<file path="src/rtl/if_fetch_stage_if.sv">
// Instruction-memory request/response bus: one outstanding req/gnt fetch, rvalid/rdata return.
interface if_fetch_stage_if;
    logic        req;
    logic [31:0] addr;
    logic        gnt;
    logic        rvalid;
    logic [31:0] rdata;

    modport master (output req, addr, input gnt, rvalid, rdata);
    modport slave  (input req, addr, output gnt, rvalid, rdata);
endinterface

</file>
<file path="src/rtl/if_fetch_stage.sv">
// RISC-V instruction fetch: one-outstanding imem fetch, registered {if_pc, if_instr, if_valid}.
// Latency: instruction on if_* one cycle after rvalid; decode stall absorbed by a one-entry skid.
module if_fetch_stage #(
    parameter logic [31:0] RESET_PC  = 32'h0000_0000,
    parameter logic [31:0] NOP_INSTR = 32'h0000_0013
) (
    input  logic                   clk,
    input  logic                   rst,
    input  logic                   stall,
    input  logic                   redirect,
    input  logic [31:0]            redirect_pc,
    if_fetch_stage_if.master       imem,
    output logic [31:0]            if_pc,
    output logic [31:0]            if_instr,
    output logic                   if_valid
);
    typedef enum logic [1:0] {S_REQ, S_WAIT, S_DRAIN, S_HOLD} state_t;

    state_t      state, state_nxt;
    logic [31:0] pc, pc_nxt;
    logic [31:0] req_pc, req_pc_nxt;
    logic [31:0] skid_pc, skid_pc_nxt;
    logic [31:0] skid_instr, skid_instr_nxt;
    logic [31:0] if_pc_nxt, if_instr_nxt;
    logic        if_valid_nxt;
    logic [31:0] redir_target;
    logic        can_load;

    assign redir_target = {redirect_pc[31:2], 2'b00};
    assign can_load     = !if_valid || !stall;
    assign imem.req     = (state == S_REQ) && !rst;
    assign imem.addr    = pc;

    always_comb begin
        state_nxt      = state;
        pc_nxt         = pc;
        req_pc_nxt     = req_pc;
        skid_pc_nxt    = skid_pc;
        skid_instr_nxt = skid_instr;
        if_pc_nxt      = if_pc;
        if_instr_nxt   = if_instr;
        if_valid_nxt   = if_valid;

        // Nothing new loaded: bubble if decode drains, otherwise freeze.
        if (!stall) begin
            if_valid_nxt = 1'b0;
            if_instr_nxt = NOP_INSTR;
        end

        case (state)
            S_REQ: begin
                if (redirect) begin
                    pc_nxt = redir_target;
                    if (imem.gnt) state_nxt = S_DRAIN;
                end else if (imem.gnt) begin
                    req_pc_nxt = pc;
                    pc_nxt     = pc + 32'd4;
                    state_nxt  = S_WAIT;
                end
            end
            S_WAIT: begin
                if (imem.rvalid) begin
                    state_nxt = S_REQ;
                    if (redirect) begin
                        pc_nxt = redir_target;
                    end else if (can_load) begin
                        if_pc_nxt    = req_pc;
                        if_instr_nxt = imem.rdata;
                        if_valid_nxt = 1'b1;
                    end else begin
                        skid_pc_nxt    = req_pc;
                        skid_instr_nxt = imem.rdata;
                        state_nxt      = S_HOLD;
                    end
                end else if (redirect) begin
                    pc_nxt    = redir_target;
                    state_nxt = S_DRAIN;
                end
            end
            S_DRAIN: begin
                if (redirect)    pc_nxt    = redir_target;
                if (imem.rvalid) state_nxt = S_REQ;
            end
            S_HOLD: begin
                if (redirect) begin
                    pc_nxt    = redir_target;
                    state_nxt = S_REQ;
                end else if (!stall) begin
                    if_pc_nxt    = skid_pc;
                    if_instr_nxt = skid_instr;
                    if_valid_nxt = 1'b1;
                    state_nxt    = S_REQ;
                end
            end
            default: state_nxt = S_REQ;
        endcase

        // A flush beats both stall and any load above.
        if (redirect) begin
            if_valid_nxt = 1'b0;
            if_instr_nxt = NOP_INSTR;
        end
    end

    always_ff @(posedge clk) begin
        if (rst) begin
            state      <= S_REQ;
            pc         <= RESET_PC;
            req_pc     <= 32'd0;
            skid_pc    <= 32'd0;
            skid_instr <= NOP_INSTR;
            if_pc      <= 32'd0;
            if_instr   <= NOP_INSTR;
            if_valid   <= 1'b0;
        end else begin
            state      <= state_nxt;
            pc         <= pc_nxt;
            req_pc     <= req_pc_nxt;
            skid_pc    <= skid_pc_nxt;
            skid_instr <= skid_instr_nxt;
            if_pc      <= if_pc_nxt;
            if_instr   <= if_instr_nxt;
            if_valid   <= if_valid_nxt;
        end
    end
endmodule
</file>
<file path="src/flat_wrapper.sv">
// flat-port wrapper written by rule: the top's interface ports become plain ports
module if_fetch_stage_flat 
#(
    parameter logic [31:0] RESET_PC  = 32'h0000_0000,
    parameter logic [31:0] NOP_INSTR = 32'h0000_0013
)
  (clk, rst, stall, redirect, redirect_pc, if_pc, if_instr, if_valid, imem_req, imem_addr, imem_gnt, imem_rvalid, imem_rdata);
  if_fetch_stage_if imem_i ();
  input  logic clk;
  input  logic rst;
  input  logic stall;
  input  logic redirect;
  input  logic [31:0] redirect_pc;
  output logic [31:0] if_pc;
  output logic [31:0] if_instr;
  output logic if_valid;
  output wire logic [$bits(imem_i.req)-1:0] imem_req;
  output wire logic [$bits(imem_i.addr)-1:0] imem_addr;
  input wire logic [$bits(imem_i.gnt)-1:0] imem_gnt;
  input wire logic [$bits(imem_i.rvalid)-1:0] imem_rvalid;
  input wire logic [$bits(imem_i.rdata)-1:0] imem_rdata;
  assign imem_req = imem_i.req;
  assign imem_addr = imem_i.addr;
  assign imem_i.gnt = imem_gnt;
  assign imem_i.rvalid = imem_rvalid;
  assign imem_i.rdata = imem_rdata;
  if_fetch_stage #(.RESET_PC(RESET_PC), .NOP_INSTR(NOP_INSTR)) u_core (.clk(clk), .rst(rst), .stall(stall), .redirect(redirect), .redirect_pc(redirect_pc), .imem(imem_i), .if_pc(if_pc), .if_instr(if_instr), .if_valid(if_valid));
endmodule
</file>
<file path="config.mk">
export PLATFORM = ihp-sg13g2
export DESIGN_NAME = if_fetch_stage_flat
export DESIGN_NICKNAME = d
export VERILOG_FILES = /design/src/rtl/if_fetch_stage_if.sv /design/src/rtl/if_fetch_stage.sv /design/src/flat_wrapper.sv
export SDC_FILE = /design/constraint.sdc
export NUM_CORES = 1
export LEC_CHECK = 0
export BUFFER_PORTS_ARGS = -buffer_cell sg13g2_buf_2
export CORE_MARGIN = 20
export CORE_UTILIZATION = 45
export DETAILED_ROUTE_END_ITERATION = 7
export GPL_ROUTABILITY_DRIVEN = 0
export GPL_TIMING_DRIVEN = 0
export HOLD_SLACK_MARGIN = 0.08
export PLACE_DENSITY_LB_ADDON = 0.25
export SLEW_MARGIN = 20
export SYNTH_ARGS = -nofsm -noshare
export SYNTH_HDL_FRONTEND = slang
export SYNTH_SLANG_ARGS = --single-unit
export TNS_END_PERCENT = 1
</file>
<file path="constraint.sdc">
create_clock -name clk -period 3.35 [get_ports clk]
set_input_delay 0.5025 -clock clk [delete_from_list [all_inputs] [get_ports clk]]
set_output_delay 0.5025 -clock clk [all_outputs]
set_load 0.02 [all_outputs]
</file>
==> results of run 1 <==
power groups by stage:
stage	registers [W]	clock network (W)	logic, W
after floorplan	0.00314	0	0.000153
after global placement	0.00313	0	0.000280
after detailed placement	0.00313	0	0.000299
after CTS	0.00310	0.00214	0.000300
after global routing	0.00311	0.00223	0.000334
final	0.00310	0.00212	0.000303
path summary, 6_finish.rpt:
path | from | cells after the start | endpoint
worst min register to register | u_core.if_instr[31] | 2 | u_core.if_instr[31]
worst max-delay path | u_core.state[0] | 6 | imem_req
worst min-delay path | u_core.if_instr[31] | 2 | u_core.if_instr[31]
worst max register to register | u_core.state[0] | 9 | u_core.if_instr[5]
cell usage in the layout (no fill, tap or decap), drive strengths merged:
cell type  instances
buf              365
nand2            239
dfrbpq           187
tiehi            187
a21oi            146
nor2              81
nor3              55
mux2              32
o21ai             31
a22oi             30
nand3             14
inv               14
nor4              13
nor2b              9
or2                8
nand4              8
and2               7
xnor2              7
nand2b             6
xor2               6
a221oi             5
and4               4
tielo              4
and3               3
or4                2
or3                1
a21o               1
final cells by class:
cell class	count	area (um^2)	share of cell area (%)
tie	191	1390	6.47
sequential	187	9160	42.8
clock inverter	5	27.2	0.127
buffer	90	891	4.16
timing repair buffer	226	1930	8.99
inverter	9	49.0	0.229
clock buffer	49	1500	7.02
multi-input combinational	708	6480	30.2
worst reg2reg max path: stages, from the launching register on:
cell	delay, ps
dfrbpq_1	210
buf_16	90
nor2b_1	160
and3_1	190
buf_2	110
buf_1	210
buf_2	160
buf_1	190
a22oi_1	120
a21oi_1	100
cells by family (layout without fill, tap and decap cells):
logic type      Yosys count  in the layout  share of synthesized area, %
compound gates          213            213                          12.3
flops                   187            187                          55.2
other cells               2            191                        0.0875
buf+inv                  99            379                          5.66
mux                      32             32                          3.50
simple gates            450            450                          22.1
xor+xnor                 13             13                          1.14
Yosys cell counts, drive strengths merged:
library cell	count
buf	90
nor4	13
or2	8
nor3	55
nor2	81
or4	2
or3	1
mux2	32
and3	3
nand3	14
tiehi	1
a21oi	146
and4	4
a221oi	5
dfrbpq	187
a21o	1
nor2b	9
and2	7
nand2	239
xnor2	7
tielo	1
o21ai	31
a22oi	30
nand4	8
nand2b	6
xor2	6
inv	9
metal layers:
metal / global-route usage (%) / vias to the layer above
Metal2: 23.9 / 3732
Metal1: - / 4276
Metal5: 0 / -
Metal3: 16.0 / 142
Metal4: 0 / 5
stage by stage:
step | util [%] | worst slack (ps) | hold slack, ps | instances | area [um^2]
3_5_place_dp | 54.9 | 1420 | 287 | 1411 | 19900
3_3_place_gp | 53.6 | 1530 | 281 | 1342 | 19400
2_1_floorplan | - | 1930 | 277 | 1185 | 18000
4_1_cts | 59.2 | 1570 | 266 | 1465 | 21400
5_1_grt | 59.2 | 1490 | 270 | 1465 | 21400
6_report | 59.2 | 1600 | 294 | 1465 | 21400
sequential cells by signal (all words and copies together) (netlist names):
register and flops:
u_core.if_instr 32, u_core.if_pc 30, u_core.if_valid 1, u_core.imem.addr 30, u_core.req_pc 30, u_core.skid_instr 32
u_core.skid_pc 30, u_core.state 2
==> results.py, run 1 <==
metrics = {
    "outcome": {
        "status": "complete, but fails checks",
        "violations": "fanout limit",
    },
    "floorplan": {
        "fp.dieArea_um2": 53800,
        "rows": 50,
        "die_h_um": 232,
        "fp.coreArea_um2": 36200,
        "tapCellCount": 0,
        "die_x_um": 232,
        "start_util_pct": 45.8,
        "ios": 168,
    },
    "power_and_ir_drop": {
        "netSwitchingFraction_pct": 16.8,
        "total_power_w": 0.00553,
        "p_clk_share_pct": 38.4,
        "vdd_drop_max_mv": 10.3,
        "p_sw_w": 0.000927,
        "leakage_nw": 1030,
        "seq_power_share_pct": 56.1,
        "powerDensity_nw_per_um2": 258,
        "combinationalPowerShare_pct": 5.5,
        "intPower_w": 0.00460,
    },
    "sta": {
        "skew_ps": 4.88,
        "tightest_slew_ps": 373,
        "tns_ps": 0,
        "finalCritPeriodShare_pct": 52.1,
        "hold_viol_final": 0,
        "period_minus_slack_ps": 1750,
        "finalSetupViolCount": 0,
        "drv_fanout": 1,
        "relSlewSlack_pct": 85.1,
        "max_freq_mhz": 573,
        "drv_slew": 0,
        "grt_setup_unrepaired": "no",
    },
    "cts": {
        "holdBufCountCts": 0,
        "cts.clk_slew.worst_paths_ps": 30,
        "cts_tree": "built",
        "cts_setup_buffers": 0,
        "postCtsResizedCells": 0,
        "cts_root_buf": "buf_8",
        "clk_latency_ps": 370,
        "h-tree-depth": 5,
        "clock_sinks": 187,
        "cts_buffers": 49,
        "clk_path_buf_depth": 3,
    },
    "routing": {
        "drt_wl_total_mm": 39.6,
        "viasPerCell": 5.57,
        "top_layer": "Metal5",
        "metal4_length_um": 898,
        "ant_nets": 0,
        "vias": 8155,
        "wl_per_cell_um": 27.0,
        "dr.pass1.iters": 4,
        "drc": 0,
        "wl_metal3_mm": 18.0,
        "drtIter0Drc": 363,
        "metal2_length_mm": 20.6,
    },
    "critical_path": {
        "start_kind": "register",
        "rrSetupSlack_ps": 1690,
        "slowest_stage": "dfrbpq_1",
        "cp_slowest_stage_delay_ps": 200,
        "endpoint_kind": "output port",
        "crit_fanout": 8,
        "crit_type": "register to output port",
        "crit_chain": "buf_16, buf_16, buf_1, or2_1, nor2_1, buf_2",
        "crit_top_cell": "buf_16",
        "cp_data_arrival_time_ps": 1240,
        "worstPathRequired_ps": 2850,
        "cp_top_family": "buffers and inverters",
        "worst-path-buf-inv": 4,
    },
    "cells_and_area": {
        "nNetsFinal": 1532,
        "nFillCells": 1982,
        "drive_gt1_share_pct": 17.7,
        "area_growth_pct": 29.1,
        "antenna_cells": 0,
    },
    "grt": {
        "grt_pass1_vias": 8515,
        "grt_pass1_wl_mm": 60.3,
        "grt_max_degree": 17,
        "gr-total-overflow": 0,
        "gr-usage-all-layers_pct": 9.75,
        "antenna_found_initial": 0,
    },
    "synthesis": {
        "ys_types": 36,
        "syn_area_per_cell_um2": 16.7,
        "yosys.area.top_type": "dfrbpq_1",
        "netlist_area_um2": 16600,
        "ys.warnings.count": 1,
        "ys_ff_latch": 187,
        "seq_area_frac_synth_pct": 55.2,
        "synth_cells": 996,
        "netlist_top_cells_area": "dfrbpq_1, nand2_1, a21oi_1",
        "synth_top_area_share_pct": 55.2,
    },
    "place": {
        "dp_hpwl_mm": 31.6,
        "port_buffers": 157,
    },
    "flow_run": {
        "max-cap-violations": 0,
    },
    "min_path": {
        "hold_class": "register to register",
    },
}
Power figures use the tool's default switching activity.
==> run 2, diff against run 1 <==
- clock period: 3.35 -> 1.4 ns (I/O delays scaled with it)
==> results.py, run 2 (same netlist as run 1, synthesis figures left out) <==
metrics = {
    "outcome": {
        "status": "complete, but fails checks",
        "violations": "fanout limit, setup timing",
    },
    "routing": {
        "ant_nets": 0,
        "wl_per_cell_um": 26.6,
        "drt_wl_total_mm": 40.9,
        "viasPerCell": 5.53,
        "drtIter0Drc": 382,
        "vias": 8483,
        "drc": 0,
        "dr.pass1.iters": 4,
    },
    "cells_and_area": {
        "final_common_cell": "nand2_1",
        "multi_input_area_um2": 6540,
        "antenna_cells": 0,
        "most-common-layout-cells": "nand2_1, buf_2, tiehi, dfrbpq_1, a21oi_1",
        "final_cells": 1535,
        "nNetsFinal": 1602,
        "seq_area_um2": 9180,
        "drive_gt1_share_pct": 20.1,
        "area_growth_pct": 37.3,
        "nFillCells": 1883,
        "reg_top3": "u_core.if_instr (32), u_core.skid_instr (32)",
        "fin_area_um2": 22800,
    },
    "critical_path": {
        "cp_slowest_stage_delay_ps": 240,
        "crit_type": "register to register",
        "crit_top_cell": "buf_8",
        "crit_fanout": 8,
        "crit_chain": "buf_8, nand3_1, or4_1, buf_8, buf_16, buf_4, nor4_1, nor3_1, nor3_2",
        "endpoint_kind": "register",
        "worstPathRequired_ps": 1640,
        "slowest_stage": "or4_1",
        "cp_data_arrival_time_ps": 1640,
        "cp_top_family": "simple AND/OR/NAND/NOR gates",
        "start_kind": "register",
        "worst-path-buf-inv": 4,
    },
    "place": {
        "dp_hpwl_mm": 31.6,
        "port_buffers": 157,
        "placed_area_um2": 19900,
        "dp_slack_ps": -247,
        "dp.cells": 1411,
    },
    "sta": {
        "max_freq_mhz": 714,
        "grt_setup_unrepaired": "yes",
        "tightest_slew_ps": 276,
        "tns_ps": -1.14,
        "timing.final.ws_setup_ps": -1.14,
        "skew_ps": 5.44,
        "finalCritPeriodShare_pct": 100,
        "drv_fanout": 1,
        "drv_slew": 0,
        "finalSetupViolCount": 1,
        "hold_viol_final": 0,
        "period_minus_slack_ps": 1400,
        "relSlewSlack_pct": 89.0,
    },
    "power_and_ir_drop": {
        "vdd_drop_max_mv": 23.7,
        "powerDensity_nw_per_um2": 588,
        "leakage_nw": 975,
        "total_power_w": 0.0134,
    },
    "floorplan": {
        "start_util_pct": 45.8,
        "die_x_um": 232,
        "ios": 168,
        "tapCellCount": 0,
        "fp.coreArea_um2": 36200,
        "rows": 50,
        "die_h_um": 232,
        "fp.dieArea_um2": 53800,
    },
    "min_path": {
        "hold_class": "input pin to register",
    },
    "grt": {
        "antenna_found_initial": 0,
        "gr-total-overflow": 0,
        "grt_pass1_vias": 8810,
        "grt_max_degree": 17,
        "gr-usage-all-layers_pct": 10.0,
        "grt_pass1_wl_mm": 62.2,
    },
    "flow_run": {
        "max-cap-violations": 0,
    },
    "cts": {
        "cts_buffers": 49,
        "clk_latency_ps": 370,
        "clk_path_buf_depth": 3,
        "cts.clk_slew.worst_paths_ps": 30,
        "cts_root_buf": "buf_8",
        "h-tree-depth": 5,
        "cts_tree": "built",
        "clock_sinks": 187,
    },
}
[run 2: changes by cell type in the layout (fill, tap and decap cells not counted), sizes merged]
cell,previous run,this run
buf,365,374
dlygate4sd3,0,61
[run 2: metal layers]
layer   routed length, um  global-route usage [%]  vias up  share of wire [%]
Metal4               1110                       0        2                2.7
Metal3              18300                    16.0      177                 45
Metal1                  -                       -     4412                  -
Metal5                 10                       0        -              0.024
Metal2              21500                    24.9     3892                 53
[run 2: path summary, 6_finish.rpt]
| kind | endpoint | slack (ps) | start | cells past startpoint |
|---|---|---|---|---|
| setup / recovery | u_core.imem.addr[26] | -1 | u_core.imem.addr[2] | 9 |
| setup reg to reg | u_core.imem.addr[26] | -1 | u_core.imem.addr[2] | 9 |
| hold reg to reg | u_core.if_instr[31] | 290 | u_core.if_instr[31] | 2 |
| hold / removal | u_core.imem.addr[3] | 90 | redirect_pc[3] | 3 |
[run 2: power by group]
group / switching (W) / internal (W)
Clock: 0.00168 / 0.00340
Sequential: 0.0000784 / 0.00735
Combinational: 0.000488 / 0.000379
Total: 0.00225 / 0.0111
[run 2: worst register-to-register path: cells and delay by family, from the launching register on]
kind / cells / stage delay [ps]
buffers and inverters: 4 / 360
DFF: 1 / 200
and+or+nand+nor: 5 / 730
[run 2: what timing repair did]
action                                 CTS  global route
hold buffers                            61             0
pin swaps                                8            12
endpoints found under the hold margin   90             0
setup buffers                            4             5
gates resized for setup                 29            42
setup endpoints to repair               84           130
[run 2: layout make-up]
type                       instances  area share (%)
buffer                            90            4.09
clock buffer                      49            6.60
clock inverter                     5           0.119
inverter                           9           0.215
multi-input combinational        708            28.7
sequential                       187            40.3
tie                              191            6.08
timing repair buffer             296            13.9
[run 2: per-stage QoR]
stage | utilization [%] | hold WS, ps
2_1_floorplan | - | 277
3_3_place_gp | 53.6 | 281
3_5_place_dp | 54.9 | 287
4_1_cts | 62.3 | 82.0
5_1_grt | 62.9 | 81.9
6_report | 62.9 | 93.5
==> run 3, diff against run 2 <==
- SKIP_LAST_GASP: unset -> 1
- clock period: 1.4 -> 1.8 ns (I/O delays scaled with it)
==> results.py, run 3 (same netlist as run 1, synthesis figures left out) <==
metrics = {
    "cells_and_area": {
        "nNetsFinal": 1567,
        "antenna_cells": 0,
        "final_common_cell": "nand2_1",
        "most-common-layout-cells": "nand2_1, dfrbpq_1, tiehi, buf_2, a21oi_1",
        "drive_gt1_share_pct": 17.4,
        "area_growth_pct": 32.6,
        "nFillCells": 1947,
        "reg_top3": "u_core.if_instr (32), u_core.skid_instr (32)",
    },
    "grt": {
        "grt_pass1_vias": 8654,
        "grt_max_degree": 17,
        "gr-total-overflow": 0,
        "grt_pass1_wl_mm": 61.2,
        "antenna_found_initial": 0,
        "gr-usage-all-layers_pct": 9.85,
    },
    "power_and_ir_drop": {
        "intPower_w": 0.00861,
        "total_power_w": 0.0103,
        "powerDensity_nw_per_um2": 470,
        "combinationalPowerShare_pct": 5.9,
        "seq_power_share_pct": 55.8,
        "leakage_nw": 1000,
        "p_sw_w": 0.00173,
        "p_clk_share_pct": 38.2,
        "vdd_drop_max_mv": 19.2,
        "netSwitchingFraction_pct": 16.8,
    },
    "cts": {
        "cts.clk_slew.worst_paths_ps": 30,
        "clk_path_buf_depth": 3,
        "h-tree-depth": 5,
        "clock_sinks": 187,
        "clk_latency_ps": 370,
        "cts_tree": "built",
        "cts_buffers": 49,
        "cts_root_buf": "buf_8",
        "cts_setup_buffers": 0,
    },
    "sta": {
        "skew_ps": 4.50,
        "finalSetupViolCount": 0,
        "tns_ps": 0,
        "finalCritPeriodShare_pct": 91.2,
        "tightest_slew_ps": 361,
        "max_freq_mhz": 609,
        "drv_slew": 0,
        "hold_viol_final": 0,
        "grt_setup_unrepaired": "no",
        "relSlewSlack_pct": 85.6,
        "timing.final.ws_setup_ps": 159,
        "period_minus_slack_ps": 1640,
        "drv_fanout": 1,
    },
    "routing": {
        "metal4_length_um": 929,
        "dr.pass1.iters": 4,
        "viasPerCell": 5.55,
        "metal2_length_mm": 21.0,
        "wl_metal3_mm": 18.1,
        "vias": 8326,
        "drt_wl_total_mm": 40.1,
        "ant_nets": 0,
        "wl_per_cell_um": 26.7,
        "drc": 0,
        "drtIter0Drc": 414,
    },
    "place": {
        "dp_slack_ps": 106,
        "dp_hpwl_mm": 31.6,
        "port_buffers": 157,
    },
    "critical_path": {
        "crit_top_cell": "buf_1",
        "crit_fanout": 8,
        "crit_chain": "buf_16, nand2_1, buf_2, nor2_1, buf_2, buf_1, buf_1, buf_1, a22oi_1, a21oi_1",
        "start_kind": "register",
        "cp_data_arrival_time_ps": 1880,
        "crit_type": "register to register",
        "endpoint_kind": "register",
        "slowest_stage": "buf_1",
        "worstPathRequired_ps": 2040,
        "cp_slowest_stage_delay_ps": 220,
    },
    "floorplan": {
        "die_h_um": 232,
        "rows": 50,
        "start_util_pct": 45.8,
        "die_x_um": 232,
        "fp.coreArea_um2": 36200,
        "tapCellCount": 0,
        "fp.dieArea_um2": 53800,
        "ios": 168,
    },
    "outcome": {
        "status": "complete, but fails checks",
        "violations": "fanout limit",
    },
    "flow_run": {
        "max-cap-violations": 0,
    },
    "min_path": {
        "hold_class": "input pin to register",
    },
}
## run 3: final timing paths
check | start | end | slack [ps] | cells after the start
max | u_core.state[0] | u_core.if_instr[5] | 160 | 10
max reg2reg | u_core.state[0] | u_core.if_instr[5] | 160 | 10
min | imem_rdata[0] | u_core.skid_instr[0] | 100 | 3
min reg2reg | u_core.if_instr[31] | u_core.if_instr[31] | 290 | 2
## run 3: layer usage
metal | part of all wire, % | up-vias | track usage (%)
Metal1 | - | 4347 | -
Metal2 | 52 | 3801 | 24.4
Metal3 | 45 | 176 | 15.9
Metal4 | 2.3 | 2 | 0.0323
Metal5 | 0.020 | - | 0
## run 3: power by group through the flow
stage,Clock (W),Combinational (W),Sequential (W)
2_1_floorplan,0,0.000284,0.00584
4_1_cts,0.00399,0.000604,0.00578
6_report,0.00395,0.000614,0.00578
5_1_grt,0.00415,0.000673,0.00578
3_3_place_gp,0,0.000520,0.00582
3_5_place_dp,0,0.000556,0.00583
## run 3: per-stage QoR
step | hold WS, ps | area, um^2 | instances | utilization [%]
floorplan | 277 | 18000 | 1185 | -
global placement | 281 | 19400 | 1342 | 53.6
detailed placement | 287 | 19900 | 1411 | 54.9
CTS | 81.8 | 22000 | 1498 | 60.7
global route | 83.4 | 22000 | 1500 | 60.8
finish | 101 | 22000 | 1500 | 60.8
## run 3: worst max-delay path, delay by kind of cell, from the launching register on
family / cells / cell delay, ps
compound gates: 2 / 200
flops: 1 / 210
buf+inv: 6 / 940
simple gates: 2 / 170
## run 3: cell type report
type | count | area [um^2] | share of cell area (%)
Tie cell | 191 | 1390 | 6.30
Buffer | 90 | 891 | 4.05
Inverter | 9 | 49.0 | 0.223
Timing Repair Buffer | 261 | 2500 | 11.4
Clock inverter | 5 | 27.2 | 0.124
Multi-Input combinational cell | 708 | 6480 | 29.5
Clock buffer | 49 | 1500 | 6.84
Sequential cell | 187 | 9160 | 41.7
## run 3: what timing repair did
item / in CTS / in global routing
setup endpoints to repair: 0 / 6
hold buffers: 33 / 2
hold endpoints to repair: 33 / 2
resized for setup: 0 / 1
